===== src/rtl/cpu_pkg.sv =====
// Shared CPU definitions: default widths, reset constants, opcode values
// and the fetch-stage state encoding. Imported by the fetch front end.
package cpu_pkg;

  localparam int          XLEN_DEF      = 32;
  localparam logic [31:0] RESET_PC_DEF  = 32'h0000_0000;
  localparam logic [31:0] NOP_INSTR_DEF = 32'h0000_0013;  // addi x0,x0,0

  localparam logic [6:0] OP_LOAD   = 7'b0000011;
  localparam logic [6:0] OP_STORE  = 7'b0100011;
  localparam logic [6:0] OP_RTYPE  = 7'b0110011;
  localparam logic [6:0] OP_BRANCH = 7'b1100011;
  localparam logic [6:0] OP_ITYPE  = 7'b0010011;
  localparam logic [6:0] OP_JAL    = 7'b1101111;

  typedef enum logic {
    S_FETCH = 1'b0,
    S_HOLD  = 1'b1
  } fetch_state_t;

endpackage


===== src/rtl/fetch_stage_if_id_reg.sv =====
// IF/ID pipeline register.
// Ports:
//   clk, reset_n        clock, synchronous active-low reset
//   i_load              write i_instr/i_pc into the register (valid=1)
//   i_flush             turn the register into a bubble (valid=0, NOP)
//   i_instr, i_pc       instruction and its PC to load
//   o_valid, o_instr, o_pc, o_pc_plus4  register contents
// Priority: reset > flush > load > hold. A bubble keeps its old PC.
module if_id_reg
  import cpu_pkg::*;
#(
  parameter int              XLEN      = XLEN_DEF,
  parameter logic [XLEN-1:0] NOP_INSTR = NOP_INSTR_DEF
) (
  input  logic            clk,
  input  logic            reset_n,
  input  logic            i_load,
  input  logic            i_flush,
  input  logic [XLEN-1:0] i_instr,
  input  logic [XLEN-1:0] i_pc,
  output logic            o_valid,
  output logic [XLEN-1:0] o_instr,
  output logic [XLEN-1:0] o_pc,
  output logic [XLEN-1:0] o_pc_plus4
);

  always_ff @(posedge clk) begin
    if (!reset_n) begin
      o_valid    <= 1'b0;
      o_instr    <= NOP_INSTR;
      o_pc       <= '0;
      o_pc_plus4 <= '0;
    end else if (i_flush) begin
      o_valid <= 1'b0;
      o_instr <= NOP_INSTR;
    end else if (i_load) begin
      o_valid    <= 1'b1;
      o_instr    <= i_instr;
      o_pc       <= i_pc;
      o_pc_plus4 <= i_pc + XLEN'(4);
    end
  end

endmodule


===== src/rtl/fetch_stage.sv =====
// Instruction fetch front end: owns the PC, fetches words over a req/ack
// handshake, and feeds the IF/ID register. A one-entry hold buffer absorbs
// an instruction that arrives while decode is stalled on a valid entry.
// Handshake: imem_req stays high until imem_ack; a transfer happens on
// every edge where both are high; imem_addr changes under req only on redirect.
// Ports:
//   clk, reset_n                 clock, synchronous active-low reset
//   imem_req/addr/ack/rdata      instruction memory interface
//   redirect, redirect_pc        taken branch/jump from execute (flush)
//   stall                        decode cannot accept
//   id_valid/instr/op/pc/pc_plus4  IF/ID contents to decode
//   dbg_state                    current fetch state (S_FETCH/S_HOLD)
//   fetch_count                  IF/ID write counter (only with FETCH_STATS_EN)
module fetch_stage
  import cpu_pkg::*;
#(
  parameter int              XLEN      = XLEN_DEF,
  parameter logic [XLEN-1:0] RESET_PC  = RESET_PC_DEF,
  parameter logic [XLEN-1:0] NOP_INSTR = NOP_INSTR_DEF
) (
  input  logic            clk,
  input  logic            reset_n,
  output logic            imem_req,
  output logic [XLEN-1:0] imem_addr,
  input  logic            imem_ack,
  input  logic [XLEN-1:0] imem_rdata,
  input  logic            redirect,
  input  logic [XLEN-1:0] redirect_pc,
  input  logic            stall,
  output logic            id_valid,
  output logic [XLEN-1:0] id_instr,
  output logic [6:0]      id_op,
  output logic [XLEN-1:0] id_pc,
  output logic [XLEN-1:0] id_pc_plus4,
  output logic            dbg_state
`ifdef FETCH_STATS_EN
  ,
  output logic [31:0]     fetch_count
`endif
);

  fetch_state_t    r_state;
  logic [XLEN-1:0] r_pc;
  logic [XLEN-1:0] r_hold_instr;
  logic [XLEN-1:0] r_hold_pc;

  logic            w_ack_take;
  logic            w_load_mem;
  logic            w_to_hold;
  logic            w_load_hold;
  logic            w_load;
  logic            w_flush;
  logic [XLEN-1:0] w_ld_instr;
  logic [XLEN-1:0] w_ld_pc;

  assign imem_req  = (r_state == S_FETCH) && reset_n;
  assign imem_addr = {r_pc[XLEN-1:2], 2'b00};
  assign dbg_state = r_state;
  assign id_op     = id_instr[6:0];

  // Acks are only meaningful while requesting; a bubble in IF/ID never
  // blocks a load even when decode is stalled.
  assign w_ack_take  = (r_state == S_FETCH) && imem_ack;
  assign w_load_mem  = w_ack_take && (!stall || !id_valid);
  assign w_to_hold   = w_ack_take && stall && id_valid;
  assign w_load_hold = (r_state == S_HOLD) && !stall;
  assign w_load      = !redirect && (w_load_mem || w_load_hold);
  assign w_flush     = redirect || ((r_state == S_FETCH) && !imem_ack && !stall);
  assign w_ld_instr  = (r_state == S_HOLD) ? r_hold_instr : imem_rdata;
  assign w_ld_pc     = (r_state == S_HOLD) ? r_hold_pc : imem_addr;

  always_ff @(posedge clk) begin
    if (!reset_n) begin
      r_state      <= S_FETCH;
      r_pc         <= RESET_PC;
      r_hold_instr <= '0;
      r_hold_pc    <= '0;
    end else if (redirect) begin
      // Any ack this cycle is dropped and does not advance the PC.
      r_state      <= S_FETCH;
      r_pc         <= {redirect_pc[XLEN-1:2], 2'b00};
      r_hold_instr <= '0;
      r_hold_pc    <= '0;
    end else begin
      case (r_state)
        S_FETCH: begin
          if (imem_ack) begin
            r_pc <= imem_addr + XLEN'(4);
            if (w_to_hold) begin
              r_hold_instr <= imem_rdata;
              r_hold_pc    <= imem_addr;
              r_state      <= S_HOLD;
            end
          end
        end
        S_HOLD: begin
          if (!stall) r_state <= S_FETCH;
        end
        default: r_state <= S_FETCH;
      endcase
    end
  end

  if_id_reg #(
    .XLEN      (XLEN),
    .NOP_INSTR (NOP_INSTR)
  ) u_if_id (
    .clk        (clk),
    .reset_n    (reset_n),
    .i_load     (w_load),
    .i_flush    (w_flush),
    .i_instr    (w_ld_instr),
    .i_pc       (w_ld_pc),
    .o_valid    (id_valid),
    .o_instr    (id_instr),
    .o_pc       (id_pc),
    .o_pc_plus4 (id_pc_plus4)
  );

`ifdef FETCH_STATS_EN
  logic [31:0] r_fetch_count;

  always_ff @(posedge clk) begin
    if (!reset_n)    r_fetch_count <= '0;
    else if (w_load) r_fetch_count <= r_fetch_count + 32'd1;
  end

  assign fetch_count = r_fetch_count;
`endif

endmodule

===== config.mk =====
export PLATFORM = asap7
export DESIGN_NAME = fetch_stage
export DESIGN_NICKNAME = d
export VERILOG_FILES = /design/src/rtl/cpu_pkg.sv /design/src/rtl/fetch_stage_if_id_reg.sv /design/src/rtl/fetch_stage.sv
export SDC_FILE = /design/constraint.sdc
export NUM_CORES = 1
export LEC_CHECK = 0
export BUFFER_PORTS_ARGS = -buffer_cell BUFx2_ASAP7_75t_R
export CORE_MARGIN = 1
export CORE_UTILIZATION = 35
export CORNER = TC
export CTS_BUF_LIST = BUFx16f_ASAP7_75t_R
export CTS_CLUSTER_DIAMETER = 40
export CTS_CLUSTER_SIZE = 8
export DETAILED_ROUTE_END_ITERATION = 10
export GPL_TIMING_DRIVEN = 0
export PLACE_DENSITY = 0.58
export SYNTH_ARGS = -nofsm -noshare
export SYNTH_HDL_FRONTEND = slang
export SYNTH_HIERARCHICAL = 1
export SYNTH_MINIMUM_KEEP_SIZE = 0
export SYNTH_SLANG_ARGS = --single-unit

===== constraint.sdc =====
# times in ps, capacitances in fF
create_clock -name clk -period 431 [get_ports clk]
set_input_delay 86.2 -clock clk [delete_from_list [all_inputs] [get_ports clk]]
set_output_delay 86.2 -clock clk [all_outputs]
set_load 0.5 [all_outputs]

==> results of run 1 <==
==> Yosys cell counts <==
library cell	n	area share
AND2x2	29	0.017
AND2x4	1	0.00099
AND3x1	25	0.015
AND4x1	12	0.0083
AND4x2	8	0.0063
AND5x1	11	0.0087
AND5x2	2	0.0039
AO21x1	25	0.015
AO221x1	6	0.0059
AO221x2	1	0.0011
AO32x1	5	0.0039
AOI211x1	6	0.0071
AOI21x1	10	0.0079
BUFx2	98	0.048
BUFx3	7	0.0041
BUFx6f	7	0.0069
BUFx8	1	0.0012
DFFHQNx1	188	0.37
INVx1	236	0.070
NAND2x1	175	0.10
NAND3x1	2	0.0022
NOR2x1	10	0.0059
NOR3x1	5	0.0054
OA211x2	141	0.11
OA21x2	97	0.067
OA31x2	1	0.0015
OAI21x1	11	0.0087
OAI22x1	1	0.00099
OR2x2	10	0.0059
OR3x1	59	0.035
OR3x2	2	0.0014
OR4x1	17	0.012
OR4x2	1	0.00079
OR5x1	9	0.0071
TIELOx1	1	0.00030
XNOR2x2	15	0.016
XOR2x1	2	0.0024
XOR2x2	10	0.011
==> sequential cells by signal, summed over array words and instances (netlist names) <==
signal and flops:
u_if_id/o_pc_plus4 30, r_pc 30, dbg_state 1, u_if_id/o_instr 32, u_if_id/o_valid 1, r_hold_instr 32, r_hold_pc 30, u_if_id/o_pc 32
==> final cells by class <==
cell class / instances / area [sq um]
Fill cell: 2180 / 240.6
Multi-Input combinational cell: 709 / 73.72
Sequential cell: 188 / 54.82
Timing Repair Buffer: 202 / 14.73
Inverter: 236 / 10.32
Buffer: 113 / 8.952
Clock buffer: 23 / 7.377
Tap cell: 150 / 4.374
Clock inverter: 8 / 0.5103
Tie cell: 4 / 0.1750
==> power by group through the flow <==
stage	sequential (uW)	clock, uW	combinational [uW]
floorplan	563	0	123
global placement	565	0	173
detailed placement	565	0	173
CTS	551	594	174
global route	550	609	182
finish	550	589	173
==> metrics by stage <==
| stage | hold slack [ps] | total power (uW) | instance area [sq um] | utilization | setup WS, ps |
|---|---|---|---|---|---|
| final | 45.91 | 1312 | 175.0 | 0.4211 | 20.43 |
| after global routing | 41.95 | 1342 | 175.0 | 0.4211 | 6.203 |
| after CTS | 40.71 | 1319 | 175.0 | 0.4211 | 17.58 |
| after detailed placement | 60.11 | 738.0 | 167.1 | 0.4021 | -19.52 |
| after global placement | 60.14 | 737.5 | 167.1 | 0.4021 | -21.81 |
| after floorplan | 56.31 | 685.9 | 148.0 | - | 64.82 |
==> cell families (layout without fill, tap and decap cells) <==
family | Yosys count | count (layout)
buffers and inverters | 349 | 582
AND/OR/NAND/NOR | 378 | 378
XOR/XNOR | 27 | 27
flip-flops | 188 | 188
AO/OA/AOI/OAI | 304 | 304
other | 1 | 4
==> critical path, stage by stage (launching register included) <==
cell and delay, ps:
DFFHQNx1 62, BUFx2 41, BUFx2 46, NAND2x1 23, OA21x2 36, AND4x2 52, AND5x2 44, BUFx6f 25
AND5x1 42, OR3x2 18
==> worst paths after layout <==
kind                                                    start                                   to  slack (ps)  cells past startpoint
worst max register to register           dbg_state$_SDFF_PP0_  u_if_id/o_pc_plus4[23]$_SDFFE_PN0P_          20                      9
worst min-delay path                          redirect_pc[18]                r_pc[18]$_SDFFE_PN0P_          46                      3
worst max-delay path                     dbg_state$_SDFF_PP0_  u_if_id/o_pc_plus4[23]$_SDFFE_PN0P_          20                      9
worst min register to register  u_if_id/o_pc[30]$_SDFFE_PN0P_        u_if_id/o_pc[30]$_SDFFE_PN0P_          60                      1
==> routing by layer <==
metal	global-route usage	wire length (microns)	up-vias
M1	-	-	4554
M2	0.2303	1714	6110
M3	0.1727	1790	655
M4	0.02520	317	134
M5	0.02354	118	0
M6	0	0	0
M7	0	0	-
==> results.toml, run 1 <==
[sta]
finalCriticalPeriod_ps = 410.6
finalMaxSlewViolations = 0
rsz0062_at_grt = "false"
relSlewSlack = 0.6963
fin_setup_tns_ps = 0
setup_viol = 0
skew_ps = 8.279
worst_pin_slew_ps = 97.20
max_freq_mhz = 2436
hold_viol_final = 0
period_share = 0.9526

[place]
io_buffers = 202
hpwl_mm = 3.043
dp.cells = 1602
gp_congestion = 0.5648

[logic_synthesis]
yosysWarnings = 33
synth_comb_area_leader = "simple AND/OR/NAND/NOR gates"
synthSimpleGateAreaFrac = 0.2390
netlist_area_sq_um = 147.9
syn_avg_cell_area_sq_um = 0.1186
synth_compound_area_frac = 0.2301
yosysUniqueCellTypes = 38
synth_xor_xnor_area_share = 0.02948
ys_seq_area_frac = 0.3708
synth_seq_cells = 188
syn_inst = 1247
synthAdderAreaFrac = 0

[floorplanning]
fp.dieW_microns = 22.55
core-area_sq_um = 415.5
ioPinCount = 207
initial_utilization = 0.3558
dieArea_sq_um = 508.6
die_h_microns = 22.55
rows = 75

[grt]
grtUsageTotal = 0.09242
grt-ovfl-total = 0
grt_pass1_wl_mm = 5.861
grt_pass1_vias = 10430
grt_max_degree = 17

[detailed_routing]
drtAntennaViolNets = 0
vias_per_cell = 7.013
drt_iter0_drc = 251
wirelength_mm = 3.941
wl_per_cell_microns = 2.413
first_pass_iters = 4
vias = 11450
drc = 0

[run_status]
status = "finished clean"

[clock_network]
cts_tree = "built"
cts_hold_buf = 0
htree_levels = 4
cts_resized = 0
clkTransAtPathRegs_ps = 14
cts_buffers = 17
cts_post_setup_buffers_inserted = 0
clk_latency_ps = 63
root_buffer = "BUFx16f"
cts_sinks = 188
clock_path_buffers = 2

[pwr]
p_leak_uw = 0.1689
combPwrFrac = 0.132
p_sw_uw = 318.7
clockPowerShare = 0.449
p_seq_frac = 0.419
sw_frac_of_total = 0.2429
power_density_nw_per_um2 = 7498
p_int_uw = 993.2
peakVddDrop_v = 0.003185

[setup_path]
cp_max_fo = 10
critPathCaptureType = "register"
worstPathRequired_ps = 478
crit_path_start_kind = "register"
crit_arrival_ps = 457
critPathKind = "reg -> reg"

[final_layout]
fin_nets = 1540
drive_gt1_frac = 0.4457
syn2layout_area_growth_pct = 18.34
final_cells = 1633
layout_commonest_cell = "BUFx2"
antennaDiodeCount = 0
layout_common_cells = "BUFx2, INVx1, DFFHQNx1"

[flow_run]
cap_violations = 0

[worst_hold_path]
hold_class = "in -> reg"
(Power assumes the default switching activity.)
==> inputs of run 2 (changes only) <==
Settings changed: SETUP_SLACK_MARGIN from default to 40.0.
==> run 2 against run 1 <==
Compared with the run above:
- sequential power hardly changed
- via count is 0.67% higher
- highest routed layer unchanged
- critical endpoint is now u_if_id/o_pc_plus4[26]$_SDFFE_PN0P_
- setup slack better by 31 ps
- die area stayed put
==> results.toml, run 2 (same netlist as run 1, synthesis figures left out) <==
[pwr]
sw_frac_of_total = 0.2431
p_leak_uw = 0.1698
power_density_nw_per_um2 = 7489
p_total_uw = 1313
peakVddDrop_v = 0.003188
combPwrFrac = 0.132
p_int_uw = 993.4
clockPowerShare = 0.449
p_sw_uw = 319.1
p_seq_frac = 0.419

[detailed_routing]
drc = 0
dr_wl_m3_mm = 1.788
drt_iter0_drc = 265
wl_m2_mm = 1.726
first_pass_iters = 4
wl_per_cell_microns = 2.416
wl_m4_microns = 310
vias = 11530
vias_per_cell = 7.056
drtAntennaViolNets = 0
wirelength_mm = 3.948

[place]
gp_congestion = 0.5648
io_buffers = 202
hpwl_mm = 3.043
place_area_sq_um = 167.1

[sta]
finalCriticalPeriod_ps = 379.3
finalMaxSlewViolations = 0
hold_viol_final = 0
worst_pin_slew_ps = 96.63
skew_ps = 6.662
period_share = 0.8799
max_freq_mhz = 2637
setup_viol = 0
relSlewSlack = 0.6980
rsz0062_at_grt = "false"

[setup_path]
r2r_slack_ps = 52
worstPathRequired_ps = 478
crit_path_start_kind = "register"
r2r_start = "dbg_state$_SDFF_PP0_"
rr_worst_depth = 8
critPathKind = "reg -> reg"
cp_top_family = "simple AND/OR/NAND/NOR gates"
crit_chain = "BUFx4f, BUFx2, NAND2x1, OA21x2, AND4x1, AND5x2, AND5x1, AO221x2"
cp_max_fo = 10
critPathCaptureType = "register"
max_stage_delay_ps = 61
crit_buf_inv = 2
r2r_end = "u_if_id/o_pc_plus4[26]$_SDFFE_PN0P_"
cp_slowest_cell = "DFFHQNx1"
crit_arrival_ps = 427

[worst_hold_path]
min_from = "redirect_pc[18]"
hold_depth = 3
min_to = "r_pc[18]$_SDFFE_PN0P_"
hold_class = "in -> reg"

[clock_network]
clock_path_buffers = 2
cts_tree = "built"
cts_buffers = 17
clkTransAtPathRegs_ps = 14
htree_levels = 4
cts_sinks = 188
root_buffer = "BUFx16f"
clk_latency_ps = 63

[floorplanning]
rows = 75
core-area_sq_um = 415.5
die_h_microns = 22.55
ioPinCount = 207
fp.dieW_microns = 22.55
dieArea_sq_um = 508.6
initial_utilization = 0.3558

[final_layout]
layout_common_cells = "BUFx2, INVx1, DFFHQNx1"
drive_gt1_frac = 0.4474
finalInstanceArea_sq_um = 175.3
syn2layout_area_growth_pct = 18.54
antennaDiodeCount = 0
layout_commonest_cell = "BUFx2"
largestRegisters = "r_hold_instr (32), u_if_id/o_instr (32), u_if_id/o_pc (32)"
fin_nets = 1541

[flow_run]
cap_violations = 0

[grt]
grt_pass1_vias = 10440
grtUsageTotal = 0.09248
grt_pass1_wl_mm = 5.865
grt-ovfl-total = 0
grt_max_degree = 17

[run_status]
status = "finished clean"
## run 2: timing repair
item,in CTS,in global routing
setup buffers,1,0
hold buffers,0,0
pin swaps,0,1
resized for setup,5,7
setup endpoints to repair,36,52
## run 2: tightest hold or removal path: stages
cell and delay, ps:
BUFx2 15, NAND2x1 10, AOI21x1 9
## run 2: layout make-up
| cell class | count | area, sq um |
|---|---|---|
| fill | 2184 | 240.3 |
| inverter | 236 | 10.35 |
| clock buffer | 23 | 7.377 |
| tap | 150 | 4.374 |
| multi-input combinational | 709 | 73.72 |
| sequential | 188 | 54.82 |
| tie | 4 | 0.1750 |
| clock inverter | 8 | 0.5103 |
| buffer | 113 | 9.127 |
| timing repair buffer | 203 | 14.81 |
## run 2: how the worst max path moves through the flow
stage | startpoint | endpoint | cells past startpoint
2_1_floorplan | dbg_state$_SDFF_PP0_ | u_if_id/o_pc_plus4[26]$_SDFFE_PN0P_ | 9
4_1_cts | redirect | u_if_id/o_instr[28]$_SDFFE_PP0P_ | 10
3_3_place_gp | redirect | u_if_id/o_instr[26]$_SDFFE_PP0P_ | 10
5_1_grt | dbg_state$_SDFF_PP0_ | u_if_id/o_pc_plus4[23]$_SDFFE_PN0P_ | 9
3_5_place_dp | redirect | u_if_id/o_instr[25]$_SDFFE_PP0P_ | 10
6_report | dbg_state$_SDFF_PP0_ | u_if_id/o_pc_plus4[26]$_SDFFE_PN0P_ | 8
## run 2: metal layers
layer,vias up,share of wire,GRT usage
M6,0,0,0
M5,0,0.031,0.02354
M3,654,0.45,0.1729
M7,-,0,0
M1,4555,-,-
M2,6183,0.44,0.2305
M4,138,0.079,0.02520
## run 2: per-stage QoR
step | std cells | hold WS [ps] | setup slack [ps] | setup TNS (ps) | util
finish | 1634 | 45.88 | 51.75 | 0 | 0.4218
CTS | 1634 | 40.71 | 42.82 | 0 | 0.4215
global route | 1634 | 41.95 | 41.57 | 0 | 0.4218
detailed placement | 1602 | 60.11 | -19.52 | -715.5 | 0.4021
global placement | 1602 | 60.14 | -21.81 | -812.7 | 0.4021
floorplan | 1250 | 56.31 | 64.82 | 0 | -
## run 2: power by group through the flow
stage | Combinational [uW] | Clock [uW] | Sequential [uW]
6_report | 173 | 590 | 550
5_1_grt | 183 | 609 | 550
4_1_cts | 174 | 594 | 551
3_5_place_dp | 173 | 0 | 565
3_3_place_gp | 173 | 0 | 565
2_1_floorplan | 123 | 0 | 563
==> inputs of run 3 (changes only) <==
Settings changed: CELL_PAD_IN_SITES_DETAIL_PLACEMENT from default to 0, CELL_PAD_IN_SITES_GLOBAL_PLACEMENT from default to 2, PLACE_DENSITY 0.58 to 0.83.
==> run 3 against run 2 <==
Compared with the run above:
- fmax decreased by 0.64%
- cell count hardly changed
- clock skew increased by 0.41 ps
- routed wire length grew 0.43%
- non-clock buffer count unchanged
- global-route usage about the same
- critical endpoint is now u_if_id/o_pc_plus4[23]$_SDFFE_PN0P_
- largest cell class unchanged
- largest power group is now registers
==> results.toml, run 3 (same netlist as run 1, synthesis figures left out) <==
[sta]
worst_pin_slew_ps = 96.63
finalCriticalPeriod_ps = 381.7
rsz0062_at_grt = "true"
period_share = 0.8856
relSlewSlack = 0.6980
setup_viol = 0
hold_viol_final = 0
skew_ps = 7.076
max_freq_mhz = 2620
finalMaxSlewViolations = 0

[detailed_routing]
drt_iter0_drc = 229
vias_per_cell = 7.126
drtAntennaViolNets = 0
vias = 11650
wl_per_cell_microns = 2.425
first_pass_iters = 4
drc = 0
wirelength_mm = 3.965

[clock_network]
cts_buffers = 17
clk_latency_ps = 63
cts_hold_buf = 0
clkTransAtPathRegs_ps = 14
htree_levels = 4
clock_path_buffers = 2
root_buffer = "BUFx16f"
cts_sinks = 188
cts_tree = "built"

[worst_hold_path]
hold_class = "in -> reg"

[setup_path]
crit_arrival_ps = 429
worstPathRequired_ps = 478
critPathCaptureType = "register"
cp_max_fo = 10
crit_path_start_kind = "register"
critPathKind = "reg -> reg"

[floorplanning]
rows = 75
ioPinCount = 207
core-area_sq_um = 415.5
die_h_microns = 22.55
fp.dieW_microns = 22.55
dieArea_sq_um = 508.6
initial_utilization = 0.3558

[final_layout]
num-fill-cells = 2203
layout_common_cells = "BUFx2, INVx1, DFFHQNx1"
drive_gt1_frac = 0.4492
fin_nets = 1541
layout_commonest_cell = "BUFx2"
antennaDiodeCount = 0
largestRegisters = "r_hold_instr (32), u_if_id/o_instr (32), u_if_id/o_pc (32)"
syn2layout_area_growth_pct = 18.22
finalInstanceArea_sq_um = 174.8

[pwr]
sw_frac_of_total = 0.2586
clockPowerShare = 0.429
power_density_nw_per_um2 = 7239
p_sw_uw = 327.2
p_total_uw = 1265
peakVddDrop_v = 0.003304
combPwrFrac = 0.137
p_int_uw = 938.1
p_leak_uw = 0.1687
p_seq_frac = 0.434

[grt]
use_m2 = 0.2268
grt_pass1_wl_mm = 5.881
grtUsageTotal = 0.09261
grtUsagem4 = 0.02360
top_usage_layer = "M2"
gr-usage-m3 = 0.1760
grt-ovfl-total = 0
grt_pass1_vias = 10630
grt_max_degree = 17

[place]
hpwl_mm = 3.048
io_buffers = 202
place_area_sq_um = 167.1
gp_congestion = 0.5561

[flow_run]
cap_violations = 0

[run_status]
status = "finished clean"
run 3: changes by cell type in the layout (fill, tap and decap cells not counted), sizes merged:
cell,change
CKINVDC,+1
BUF,-4
INV,+4
run 3: stage by stage:
stage | hold WS, ps | setup TNS, ps | std cells | worst slack [ps] | utilization
after floorplan | 56.31 | 0 | 1250 | 64.82 | -
after global placement | 59.17 | -819.1 | 1602 | -22.42 | 0.4021
after detailed placement | 59.65 | -848.7 | 1602 | -23.30 | 0.4021
after CTS | 40.91 | 0 | 1634 | 39.94 | 0.4201
after global routing | 42.13 | 0 | 1635 | 39.89 | 0.4207
final | 44.79 | 0 | 1635 | 49.31 | 0.4207
run 3: cell type report:
cell class	count	area (sq um)	area share
buffer	113	9.171	0.05246
sequential	188	54.82	0.3136
multi-input combinational	709	73.72	0.4217
clock buffer	19	6.094	0.03487
inverter	236	10.35	0.05922
timing repair buffer	203	14.81	0.08474
tie	4	0.1750	0.001001
tap	150	4.374	0.02502
clock inverter	13	1.283	0.007340
run 3: worst paths after layout:
check	to	depth (start not counted)	start	slack (ps)
max	u_if_id/o_pc_plus4[23]$_SDFFE_PN0P_	9	dbg_state$_SDFF_PP0_	49
min	r_pc[18]$_SDFFE_PN0P_	3	redirect_pc[18]	45
max reg2reg	u_if_id/o_pc_plus4[23]$_SDFFE_PN0P_	9	dbg_state$_SDFF_PP0_	49
min reg2reg	u_if_id/o_pc_plus4[8]$_SDFFE_PN0P_	1	u_if_id/o_pc_plus4[8]$_SDFFE_PN0P_	60
run 3: timing repair:
item / CTS / global route
setup buffers: 0 / 1
setup endpoints to repair: 36 / 44
resized for setup: 7 / 6
pin swaps: 0 / 2
run 3: layer usage:
layer,vias to the layer above,wire length (microns)
M3,675,1807
M7,-,0
M2,6275,1733
M6,0,0
M5,0,133
M4,143,291
M1,4558,-
run 3: critical path, cell delays in order (launching register included):
cell	delay (ps)
DFFHQNx1	64
BUFx6f	31
BUFx3	30
NAND2x1	17
OA21x2	32
AND4x2	51
AND5x2	44
BUFx6f	25
AND5x1	42
OR3x2	18
run 3: power groups by stage:
stage / registers (uW) / clock network, uW / logic [uW]
floorplan: 563 / 0 / 123
global placement: 565 / 0 / 173
detailed placement: 565 / 0 / 173
CTS: 550 / 548 / 174
global route: 550 / 564 / 182
finish: 550 / 543 / 173
